$ cat config.mk
export PLATFORM = ihp-sg13g2
export DESIGN_NAME = self_trigger_gen
export DESIGN_NICKNAME = d
export VERILOG_FILES = /design/src/rtl/self_trigger_gen.sv
export SDC_FILE = /design/constraint.sdc
export NUM_CORES = 1
export LEC_CHECK = 0
export ABC_AREA = 1
export ABC_CLOCK_PERIOD_IN_PS = 1980
export BUFFER_PORTS_ARGS = -buffer_cell sg13g2_buf_2
export CAP_MARGIN = 10
export CORE_MARGIN = 22
export CORE_UTILIZATION = 50
export DETAILED_ROUTE_END_ITERATION = 12
export GPL_TIMING_DRIVEN = 0
export PLACE_DENSITY = 0.71
export SLEW_MARGIN = 20
export SYNTH_ARGS = -nofsm -noshare
export SYNTH_HDL_FRONTEND = slang
export SYNTH_SLANG_ARGS = --single-unit
$ cat constraint.sdc
create_clock -name Clk40 -period 1.98 [get_ports Clk40]
set_input_delay 0.396 -clock Clk40 [delete_from_list [all_inputs] [get_ports Clk40]]
set_output_delay 0.396 -clock Clk40 [all_outputs]
set_load 0.01 [all_outputs]
$ cat src/rtl/self_trigger_gen.sv
// rtl/self_trigger_gen.sv - delays the self-trigger pulse and expands it into a tagged trigger burst
// Busy is decoded straight from the state register so an async reset clears it without a clock edge.
module self_trigger_gen #(
  parameter int DLY_DEPTH = 64,
  parameter int TAG_W     = 5,
  parameter int CNT_W     = 16,
  localparam int DLY_W    = $clog2(DLY_DEPTH)
) (
  input  logic             Clk40,
  input  logic             Reset_b,
  input  logic             SelfTrigger,
  input  logic             EnSelfTrigGen,
  input  logic [DLY_W-1:0] TrigDelay,
  input  logic [3:0]       TrigMult,
  input  logic [7:0]       DeadTime,
  input  logic             ClearCnt,
  output logic             TrigOut,
  output logic [TAG_W-1:0] TrigTag,
  output logic             Busy,
  output logic [CNT_W-1:0] DroppedCnt
);

  typedef enum logic [1:0] {
    S_IDLE,
    S_BURST,
    S_DEAD
  } state_t;

  state_t               state;
  state_t               state_next;
  logic [DLY_DEPTH-1:0] sr;
  logic                 dly_trig;
  logic                 request;
  logic [3:0]           burst_cnt;
  logic [3:0]           burst_cnt_next;
  logic [7:0]           dead_cnt;
  logic [7:0]           dead_cnt_next;
  logic [TAG_W-1:0]     next_tag;
  logic [TAG_W-1:0]     next_tag_next;
  logic [TAG_W-1:0]     tag_next;
  logic                 trig_next;
  logic [CNT_W-1:0]     drop_next;

  // Disabling the generator flushes the line so stale pulses cannot fire on re-enable.
  always_ff @(posedge Clk40 or negedge Reset_b) begin
    if (!Reset_b) begin
      sr <= '0;
    end else if (!EnSelfTrigGen) begin
      sr <= '0;
    end else begin
      sr <= {sr[DLY_DEPTH-2:0], SelfTrigger};
    end
  end

  assign dly_trig = sr[TrigDelay];
  assign request  = dly_trig & EnSelfTrigGen;
  assign Busy     = (state != S_IDLE);

  always_ff @(posedge Clk40 or negedge Reset_b) begin
    if (!Reset_b) begin
      state      <= S_IDLE;
      burst_cnt  <= '0;
      dead_cnt   <= '0;
      next_tag   <= '0;
      TrigOut    <= 1'b0;
      TrigTag    <= '0;
      DroppedCnt <= '0;
    end else begin
      state      <= state_next;
      burst_cnt  <= burst_cnt_next;
      dead_cnt   <= dead_cnt_next;
      next_tag   <= next_tag_next;
      TrigOut    <= trig_next;
      TrigTag    <= tag_next;
      DroppedCnt <= drop_next;
    end
  end

  always_comb begin
    state_next = state;
    unique case (state)
      S_IDLE:  if (request) state_next = S_BURST;
      S_BURST: if (burst_cnt == 4'd0) state_next = (DeadTime != 8'd0) ? S_DEAD : S_IDLE;
      S_DEAD:  if (dead_cnt == 8'd0) state_next = S_IDLE;
      default: state_next = S_IDLE;
    endcase
  end

  always_comb begin
    trig_next      = 1'b0;
    burst_cnt_next = burst_cnt;
    dead_cnt_next  = dead_cnt;
    next_tag_next  = next_tag;
    tag_next       = TrigTag;
    drop_next      = DroppedCnt;
    unique case (state)
      S_IDLE: begin
        if (request) begin
          trig_next      = 1'b1;
          burst_cnt_next = TrigMult;
          tag_next       = next_tag;
          next_tag_next  = next_tag + TAG_W'(1);
        end
      end
      S_BURST: begin
        if (burst_cnt != 4'd0) begin
          trig_next      = 1'b1;
          burst_cnt_next = burst_cnt - 4'd1;
        end else if (DeadTime != 8'd0) begin
          dead_cnt_next = DeadTime - 8'd1;
        end
      end
      S_DEAD: begin
        if (dead_cnt != 8'd0) dead_cnt_next = dead_cnt - 8'd1;
      end
      default: trig_next = 1'b0;
    endcase
    if (ClearCnt) begin
      drop_next = '0;
    end else if (request && (state != S_IDLE) && (DroppedCnt != '1)) begin
      drop_next = DroppedCnt + CNT_W'(1);
    end
  end

endmodule

# [Word level (Yosys, flattened, before mapping)]
# Index checks and enable logic that the tools add are counted.
[totals] elab_cells=61 in_bits=23 ff_bits=105 out_inout_bits=23
[op_classes] magnitude_cmp=1 n_eq_ne=10 n_bitwise=1 add_sub_neg=5 n_mux=20 n_reduce_logical=16
[ops] operator="64-bit 2-to-1 mux" n=1
[ops] operator="16-bit 2-to-1 mux" n=2
[ops] operator="8-bit 2-to-1 mux" n=3
[ops] operator="16-bit by 1-bit adder with 16-bit output, second input constant" n=1
[ops] operator="16-bit != test, second input constant" n=1
[ops] operator="8-bit case mux with 2 select lines" n=1
[ops] operator="8-bit nonzero test" n=2
[ops] operator="8-bit by 1-bit subtractor with 8-bit output, second input constant" n=2
[ops] operator="2-bit != test, second input constant" n=7
[ops] operator="8-bit zero test" n=1
[ops] operator="2-bit 2-to-1 mux" n=4
[ops] operator="4-bit 2-to-1 mux" n=2
[ops] operator="4-bit case mux with 2 select lines" n=1
[ops] operator="2-bit nonzero test" n=4
[ops] operator="6-bit by 7-bit less-than comparator with 1-bit output, second input constant" n=1
[ops] operator="1-bit binary-select mux with 6-bit select" n=1
[ops] operator="2-bit case mux with 3 select lines" n=1
[ops] operator="3-bit AND reduction" n=2
[ops] operator="5-bit by 1-bit adder with 5-bit output, second input constant" n=1
[ops] operator="4-bit zero test" n=1
[ops] operator="4-bit AND reduction" n=1
[ops] operator="4-bit nonzero test" n=1
[ops] operator="4-bit by 1-bit subtractor with 4-bit output, second input constant" n=1
[ops] operator="1-bit 2-to-1 mux" n=3
[ops] operator="7 further kinds" n=8

# [Logic depth before layout (Yosys ltp)]
# Gate-level depths: netlist of run 1.
[depth] word_depth=7 ltp_mapped=17 mapped_depth_nobuf=14

# [Least setup slack after synthesis of run 1]
# Ideal clock, no wire load.
[synth_timing] path_kind="input to register" startpoint="input TrigDelay[0]" endpoint="register TrigTag[2]" n_path_buf=4 arrival_time_ns=1.649 setup_time_ns=0.122 required_time_ns=1.858 path_stages=14 slack_ns=0.209 path_cell_list="buf_1 inv_1 buf_2 a21oi_1 o21ai_1 nand3_1 nand3_1 nand3_1 a21oi_1 nor2_1 nand2_1 buf_2 buf_1 mux2_1"
[synth_between] elab_chain_len=4
[synth_lines] item="start: declaration" line_no="13" rtl="input logic [DLY_W-1:0] TrigDelay,"
[synth_lines] item="1-bit binary-select mux with 6-bit select" line_no="55" rtl="assign dly_trig = sr[TrigDelay];"
[synth_lines] item="1-bit 2-to-1 mux (implied by the code)" line_no="55"
[synth_lines] item="1-bit bitwise AND" line_no="56" rtl="assign request = dly_trig & EnSelfTrigGen;"
[synth_lines] item="2-bit AND reduction (no source line)"
[synth_lines] item="end signal: assignment" line_no="74" rtl="TrigTag <= tag_next;"
[synth_lines] item="end: declaration" line_no="18" rtl="output logic [TAG_W-1:0] TrigTag,"
# Every way passes these cells. The select of a mux whose other input is x is not followed.
# A chain may end at the register's enable or synchronous reset.

# [Worst setup path after layout of run 1]
[layout_timing] startpoint="input TrigDelay[2]" endpoint="register TrigTag[4]"
# Same word-level chain as after synthesis.

==> metrics.yaml, run 1 <==
floorplan:
  die_w_um: 181
  rows: 35
  fp.dieArea_mm2: 0.0326
  io-pin-count: 46
  floorplan.initialDensity: 0.518
  die_h_um: 181
  tap_cells: 0
  core_mm2: 0.0180
timing:
  min_period_ns: 1.87
  max_freq_ghz: 0.536
  rsz0062_at_grt: "false"
  min_period_over_period: 0.943
  hold_violations: 0
  relSlewSlack: 0.887
  fin_skew_ns: 0.00702
  finalSetupViolCount: 0
  finalMaxSlewViolations: 0
  drv_fanout: 1
  tightest_slew_ns: 0.284
cts:
  clock_path_buffers: 2
  ctsRootBufferMaster: "buf_4"
  ctsHtreeMaxLevel: 4
  path_clk_slew_ns: 0.04
  cts_tree: "built"
  cts-hold-fix-buffers: 0
  cts_sinks: 105
  cts_made_buffers: 17
  clock_latency_ns: 0.34
synthesis:
  yosys.area.top_type: "dfrbpq_1"
  ys_types: 25
  seq_area_frac_synth: 0.551
  netlist_area_mm2: 0.00933
  synth_top_cell_area_share: 0.551
  synth_seq_cells: 105
  synthesis.nets: 656
  avgSynthCellArea_um2: 14.7
  syn_inst: 633
  synth_area_leaders: "dfrbpq_1, nand2_1, inv_1, nand3_1, nor2_1"
  yosys_warnings: 1
pwr:
  p_int_mw: 4.14
  p_total_mw: 5.24
  peakVddDrop_mv: 5.74
  power_switching_mw: 1.09
  pwr-share-seq: 0.632
  combPwrFrac: 0.152
  swShare: 0.208
  p_per_area_mw_per_mm2: 493
  leakagePower_nw: 515
  pwr-share-clk: 0.216
cells_and_area:
  final_nets: 772
  final_cells: 754
  antenna_cells: 0
  drive_gt1_frac: 0.139
  area_delta_synth_final_pct: 13.7
  design_area_mm2: 0.0106
  fillCellCount: 972
run:
  maxCapViolCount: 0
setup_path:
  cpPeakStageDelay_ns: 0.16
  r2r_slack_ns: 0.13
  cp-start-kind: "input port"
  crit_chain: "buf_2 > buf_2 > inv_2 > buf_4 > buf_2 > buf_4 > a21oi_1 > o21ai_1 > nand3_1 > nand3_1 > nand3_1 > a21oi_2 > nor2_1 > nand2_1 > buf_4 > buf_2 > buf_4 > mux2_1"
  crit_family: "buffers and inverters"
  reg2reg_depth: 12
  crit_arrival_ns: 2.09
  required_ns: 2.20
  cp_num_buf_inv: 9
  reg2reg_from: "DroppedCnt[0]"
  worst-setup-path-type: "in2reg"
  worstPathMaxFanout: 8
  cp_num_cells: 18
  cp_slowest_cell: "mux2_1"
  r2r_end: "DroppedCnt[7]"
  crit_path_end_kind: "register"
worst_hold_path:
  hold_class: "in2reg"
  min_from: "SelfTrigger"
  hold_depth: 3
  min_to: "sr[0]"
place:
  io_buffers: 41
  dpl_cell_area_mm2: 0.0100
  place_inst: 717
  hpwl_um: 12300
  gp_congestion: 0.525
grt:
  grt_pass1_wl_um: 26300
  grt_pass1_vias: 4302
  track_usage: 0.0673
  overflow: 0
  antenna_found_initial: 0
  grt_max_degree: 17
route:
  drc: 0
  ant_nets: 0
  wirelength_um: 16000
  vias: 4203
  routedWlPerCell_um: 21.2
  drtIter0Drc: 210
  via_per_inst: 5.57
  firstDrtPassIters: 4
status:
  violations: "fanout limit"
  status: "finished, violations left"
==> Yosys cell counts <==
cell type / n
a21oi_1: 37
and2_1: 2
and3_1: 1
buf_1: 20
buf_2: 5
buf_8: 1
dfrbpq_1: 105
inv_1: 115
inv_2: 1
mux2_1: 4
nand2_1: 126
nand2_2: 23
nand2b_1: 28
nand3_1: 45
nand3b_1: 3
nand4_1: 2
nor2_1: 49
nor2b_1: 1
nor3_1: 21
nor3_2: 3
nor4_1: 4
o21ai_1: 30
or2_1: 1
xnor2_1: 4
xor2_1: 2
==> worst max path at each step <==
stage | end | slack [ns] | from
2_1_floorplan | TrigTag[2] | 0.21 | TrigDelay[0]
3_3_place_gp | DroppedCnt[12] | -0.26 | TrigDelay[0]
3_5_place_dp | DroppedCnt[14] | -0.80 | TrigDelay[2]
4_1_cts | TrigTag[4] | 0.005 | TrigDelay[2]
5_1_grt | TrigTag[4] | 0.003 | TrigDelay[2]
6_report | TrigTag[4] | 0.11 | TrigDelay[2]
==> registers in the layout (all words and copies together), names as in the netlist <==
| register | count |
|---|---|
| DroppedCnt | 16 |
| TrigOut | 1 |
| TrigTag | 5 |
| burst_cnt | 4 |
| dead_cnt | 8 |
| next_tag | 5 |
| sr | 64 |
| state | 2 |
==> cells by family after synthesis <==
logic type / synth area share
DFF: 0.551
xor gates and xnor gates: 0.00933
muxes: 0.00778
and+or+nand+nor: 0.276
AOI/OAI and AO/OA: 0.0651
buffers and inverters: 0.0908
==> power by group through the flow <==
stage	sequential (mW)	clock (mW)	combinational [mW]
after floorplan	3.32	0	0.497
after global placement	3.34	0	0.696
after detailed placement	3.34	0	0.764
after CTS	3.31	1.15	0.778
after global routing	3.33	1.24	0.897
final	3.31	1.13	0.795
==> worst reg2reg max path: cells and delay by family (launching register included) <==
kind                   cells  stage delay, ns
buffers and inverters      2            0.21
DFF                        1            0.21
and+or+nand+nor           10            1.32
==> cells in the final DEF (no fill, tap or decap), drive strengths merged <==
master	n
nand2	149
buf	140
inv	123
dfrbpq	105
nor2	49
nand3	45
a21oi	37
o21ai	30
nand2b	28
nor3	24
mux2	4
nor4	4
xnor2	4
nand3b	3
xor2	2
and2	2
nand4	2
and3	1
nor2b	1
or2	1
==> per-layer routing <==
metal	vias up	GRT usage	share of wire	wire length, um
Metal5	-	0	0	0
Metal4	0	0	0.024	386
Metal3	80	0.106	0.44	6960
Metal2	1853	0.171	0.54	8600
Metal1	2270	-	-	-
==> cell type report <==
class	instances	area (um^2)	area share
inverter	116	633	0.0597
timing repair buffer	97	822	0.0775
clock buffer	17	392	0.0369
buffer	26	221	0.0209
sequential	105	5150	0.485
clock inverter	7	38.1	0.00359
multi-input combinational	386	3350	0.316
==> stage by stage <==
step | setup TNS, ns | hold slack (ns) | setup slack [ns] | utilization
floorplan | 0 | 0.244 | 0.209 | -
global placement | -4.63 | 0.248 | -0.259 | 0.538
detailed placement | -17.15 | 0.252 | -0.804 | 0.555
CTS | 0 | 0.207 | 0.00484 | 0.582
global route | 0 | 0.194 | 0.00269 | 0.588
finish | 0 | 0.216 | 0.113 | 0.588
==> timing repair <==
action	4_1_cts	5_1_grt
pin swaps	4	9
endpoints found under the hold margin	0	0
gates resized for setup	8	12
setup buffers	4	9
setup endpoints to repair	27	18
(Power assumes the default switching activity.)
==> inputs of run 2 (changes only) <==
Settings changed: SETUP_SLACK_MARGIN set to 0.2.
==> metrics.yaml, run 2 (synthesis gave the netlist of run 1 again) <==
place:
  hpwl_um: 12300  # unchanged
  dpl_cell_area_mm2: 0.0100  # unchanged
  place_inst: 717  # unchanged
  io_buffers: 41  # unchanged
  gp_congestion: 0.525  # unchanged
  dp_slack_ns: -0.804  # unchanged
grt:
  grt_max_degree: 17  # unchanged
  grt_pass1_wl_um: 26900  # was 26,300 um
  grt_pass1_vias: 4368  # was 4,302
  track_usage: 0.0688  # was 0.0673
  antenna_found_initial: 0  # unchanged
  overflow: 0  # unchanged
timing:
  tightest_slew_ns: 0.284  # about the same
  relSlewSlack: 0.887  # about the same
  drv_fanout: 1  # unchanged
  finalMaxSlewViolations: 0  # unchanged
  min_period_over_period: 0.912  # was 0.943
  hold_violations: 0  # unchanged
  fin_skew_ns: 0.00828  # was 0.00702 ns
  finalSetupViolCount: 0  # unchanged
  holdWs_ns: 0.217  # was 0.216 ns
  max_freq_ghz: 0.554  # was 0.536 GHz
  worst_slack_ns: 0.175  # was 0.113 ns
  rsz0062_at_grt: "true"  # was false
  min_period_ns: 1.81  # was 1.87 ns
setup_path:
  r2r_slack_ns: 0.17  # was 0.13 ns
  crit_path_end_kind: "register"  # unchanged
  worst-setup-path-type: "reg2reg"  # was in2reg
  cp-start-kind: "register"  # was input port
  reg2reg_depth: 20  # was 12
  crit_arrival_ns: 2.03  # was 2.09 ns
  r2r_end: "DroppedCnt[8]"  # was DroppedCnt[7]
  reg2reg_from: "DroppedCnt[1]"  # was DroppedCnt[0]
  path_common_cell: "buf_1"
  required_ns: 2.21  # was 2.20 ns
  cpPeakStageDelay_ns: 0.20  # was 0.16 ns
  worstPathMaxFanout: 3  # was 8
  cp_slowest_cell: "dfrbpq_2"  # was mux2_1
  crit_chain: "nand2_2 > nor3_2 > nand4_1 > buf_1 > buf_1 > buf_2 > buf_1 > buf_1 > buf_1 > buf_1 > buf_1 > buf_1 > buf_2 > buf_1 > buf_2 > nor2_2 > nor2_2 > nor3_2 > nand2_2 > nand2_2"  # was buf_2 > buf_2 > inv_2 > buf_4 > buf_2 > buf_4 > a21oi_1 > o21ai_1 > nand3_1 > nand3_1 > nand3_1 > a21oi_2 > nor2_1 > nand2_1 > buf_4 > buf_2 > buf_4 > mux2_1
pwr:
  p_per_area_mw_per_mm2: 482  # was 493 mW/mm^2
  leakagePower_nw: 500  # was 515 nW
  peakVddDrop_mv: 5.30  # was 5.74 mV
cells_and_area:
  mostFrequentLayoutCells: "inv_1, nand2_1, dfrbpq_1"  # was nand2_1, inv_1, dfrbpq_1
  largest_reg_flops: 64  # unchanged
  drive_gt1_frac: 0.171  # was 0.139
  final_cells: 777  # was 754
  largest_register: "sr"  # unchanged
  antenna_cells: 0  # unchanged
  final_common_cell: "inv_1"  # was nand2_1
  top_regs: "sr: 64 flops, DroppedCnt: 16 flops, dead_cnt: 8 flops"  # unchanged
  design_area_mm2: 0.0110  # was 0.0106 mm^2
  fillCellCount: 935  # was 972
  area_delta_synth_final_pct: 18.3  # was 13.7%
  final_nets: 795  # was 772
route:
  wl_metal3_um: 7080  # was 6960 um
  metal4_length_um: 364  # was 386 um
  firstDrtPassIters: 4  # unchanged
  wirelength_um: 16600  # was 16,000 um
  drc: 0  # unchanged
  topRoutingLayerUsed: "Metal5"  # was Metal4
  routedWlPerCell_um: 21.4  # was 21.2 um
  vias: 4341  # was 4,203
  ant_nets: 0  # unchanged
  wl_metal2_um: 9140  # was 8600 um
  via_per_inst: 5.59  # was 5.57
  drtIter0Drc: 211  # was 210
worst_hold_path:
  hold_depth: 3  # unchanged
  min_from: "SelfTrigger"  # unchanged
  hold_class: "in2reg"  # unchanged
  min_to: "sr[0]"  # unchanged
floorplan:
  die_w_um: 181  # unchanged
  die_h_um: 181  # unchanged
  rows: 35  # unchanged
  io-pin-count: 46  # unchanged
  tap_cells: 0  # unchanged
  core_mm2: 0.0180  # unchanged
  fp.dieArea_mm2: 0.0326  # unchanged
  floorplan.initialDensity: 0.518  # unchanged
cts:
  ctsHtreeMaxLevel: 4  # unchanged
  clock_latency_ns: 0.34  # about the same
  clock_path_buffers: 2  # unchanged
  path_clk_slew_ns: 0.04  # about the same
  cts_tree: "built"  # unchanged
  ctsRootBufferMaster: "buf_4"  # unchanged
  cts_made_buffers: 17  # unchanged
  cts_sinks: 105  # unchanged
run:
  maxCapViolCount: 0  # unchanged
status:
  status: "finished, violations left"  # unchanged
  violations: "fanout limit"  # unchanged
[run 2: cell types whose count changed in the layout (fill, tap and decap cells not counted), moves of 3 or more]
| cell | previous run | this run |
|---|---|---|
| buf_1 | 66 | 76 |
| buf_2 | 50 | 53 |
| buf_8 | 17 | 28 |
| nand2_1 | 126 | 119 |
| nand2_2 | 23 | 30 |
[run 2: layout make-up]
class                           instances  area, um^2  share of cell area
Timing Repair Buffer                  120        1150               0.105
Sequential cell                       105        5150               0.467
Buffer                                 26         265              0.0240
Multi-Input combinational cell        386        3400               0.308
Inverter                              116         637              0.0577
Clock buffer                           17         392              0.0355
Clock inverter                          7        38.1             0.00345
[run 2: repair_timing]
item | CTS | global route
hold buffers | 0 | 0
resized for setup | 29 | 36
pin swaps | 8 | 10
setup buffers | 22 | 14
endpoints found under the setup margin | 32 | 27
[run 2: how the worst max path moves through the flow]
stage,from,endpoint,slack (ns),depth (start not counted)
detailed placement,TrigDelay[2],DroppedCnt[14],-0.80,19
global route,DroppedCnt[1],DroppedCnt[8],0.08,20
floorplan,TrigDelay[0],TrigTag[2],0.21,14
finish,DroppedCnt[1],DroppedCnt[8],0.17,20
global placement,TrigDelay[0],DroppedCnt[12],-0.26,16
CTS,TrigDelay[0],TrigTag[4],0.21,17
[run 2: power breakdown]
part	switching, mW	total (mW)	internal (mW)
combinational	0.499	0.887	0.387
clock	0.514	1.13	0.621
sequential	0.0992	3.30	3.21
[run 2: routing by layer]
metal   up-vias  global-route usage
Metal3       97               0.106
Metal2     1919               0.177
Metal4        7                   0
Metal1     2318                   -
Metal5        -                   0
[run 2: stage by stage]
stage	utilization	power (mW)	TNS [ns]
5_1_grt	0.612	5.55	0
3_5_place_dp	0.555	4.10	-17.15
3_3_place_gp	0.538	4.03	-4.63
4_1_cts	0.595	5.26	0
2_1_floorplan	-	3.82	0
6_report	0.612	5.33	0
[run 2: critical path, delay by kind of cell, from the launching register on]
family        cells  cell delay (ns)
simple gates      8             0.64
buf+inv          12             0.86
flops             1             0.20
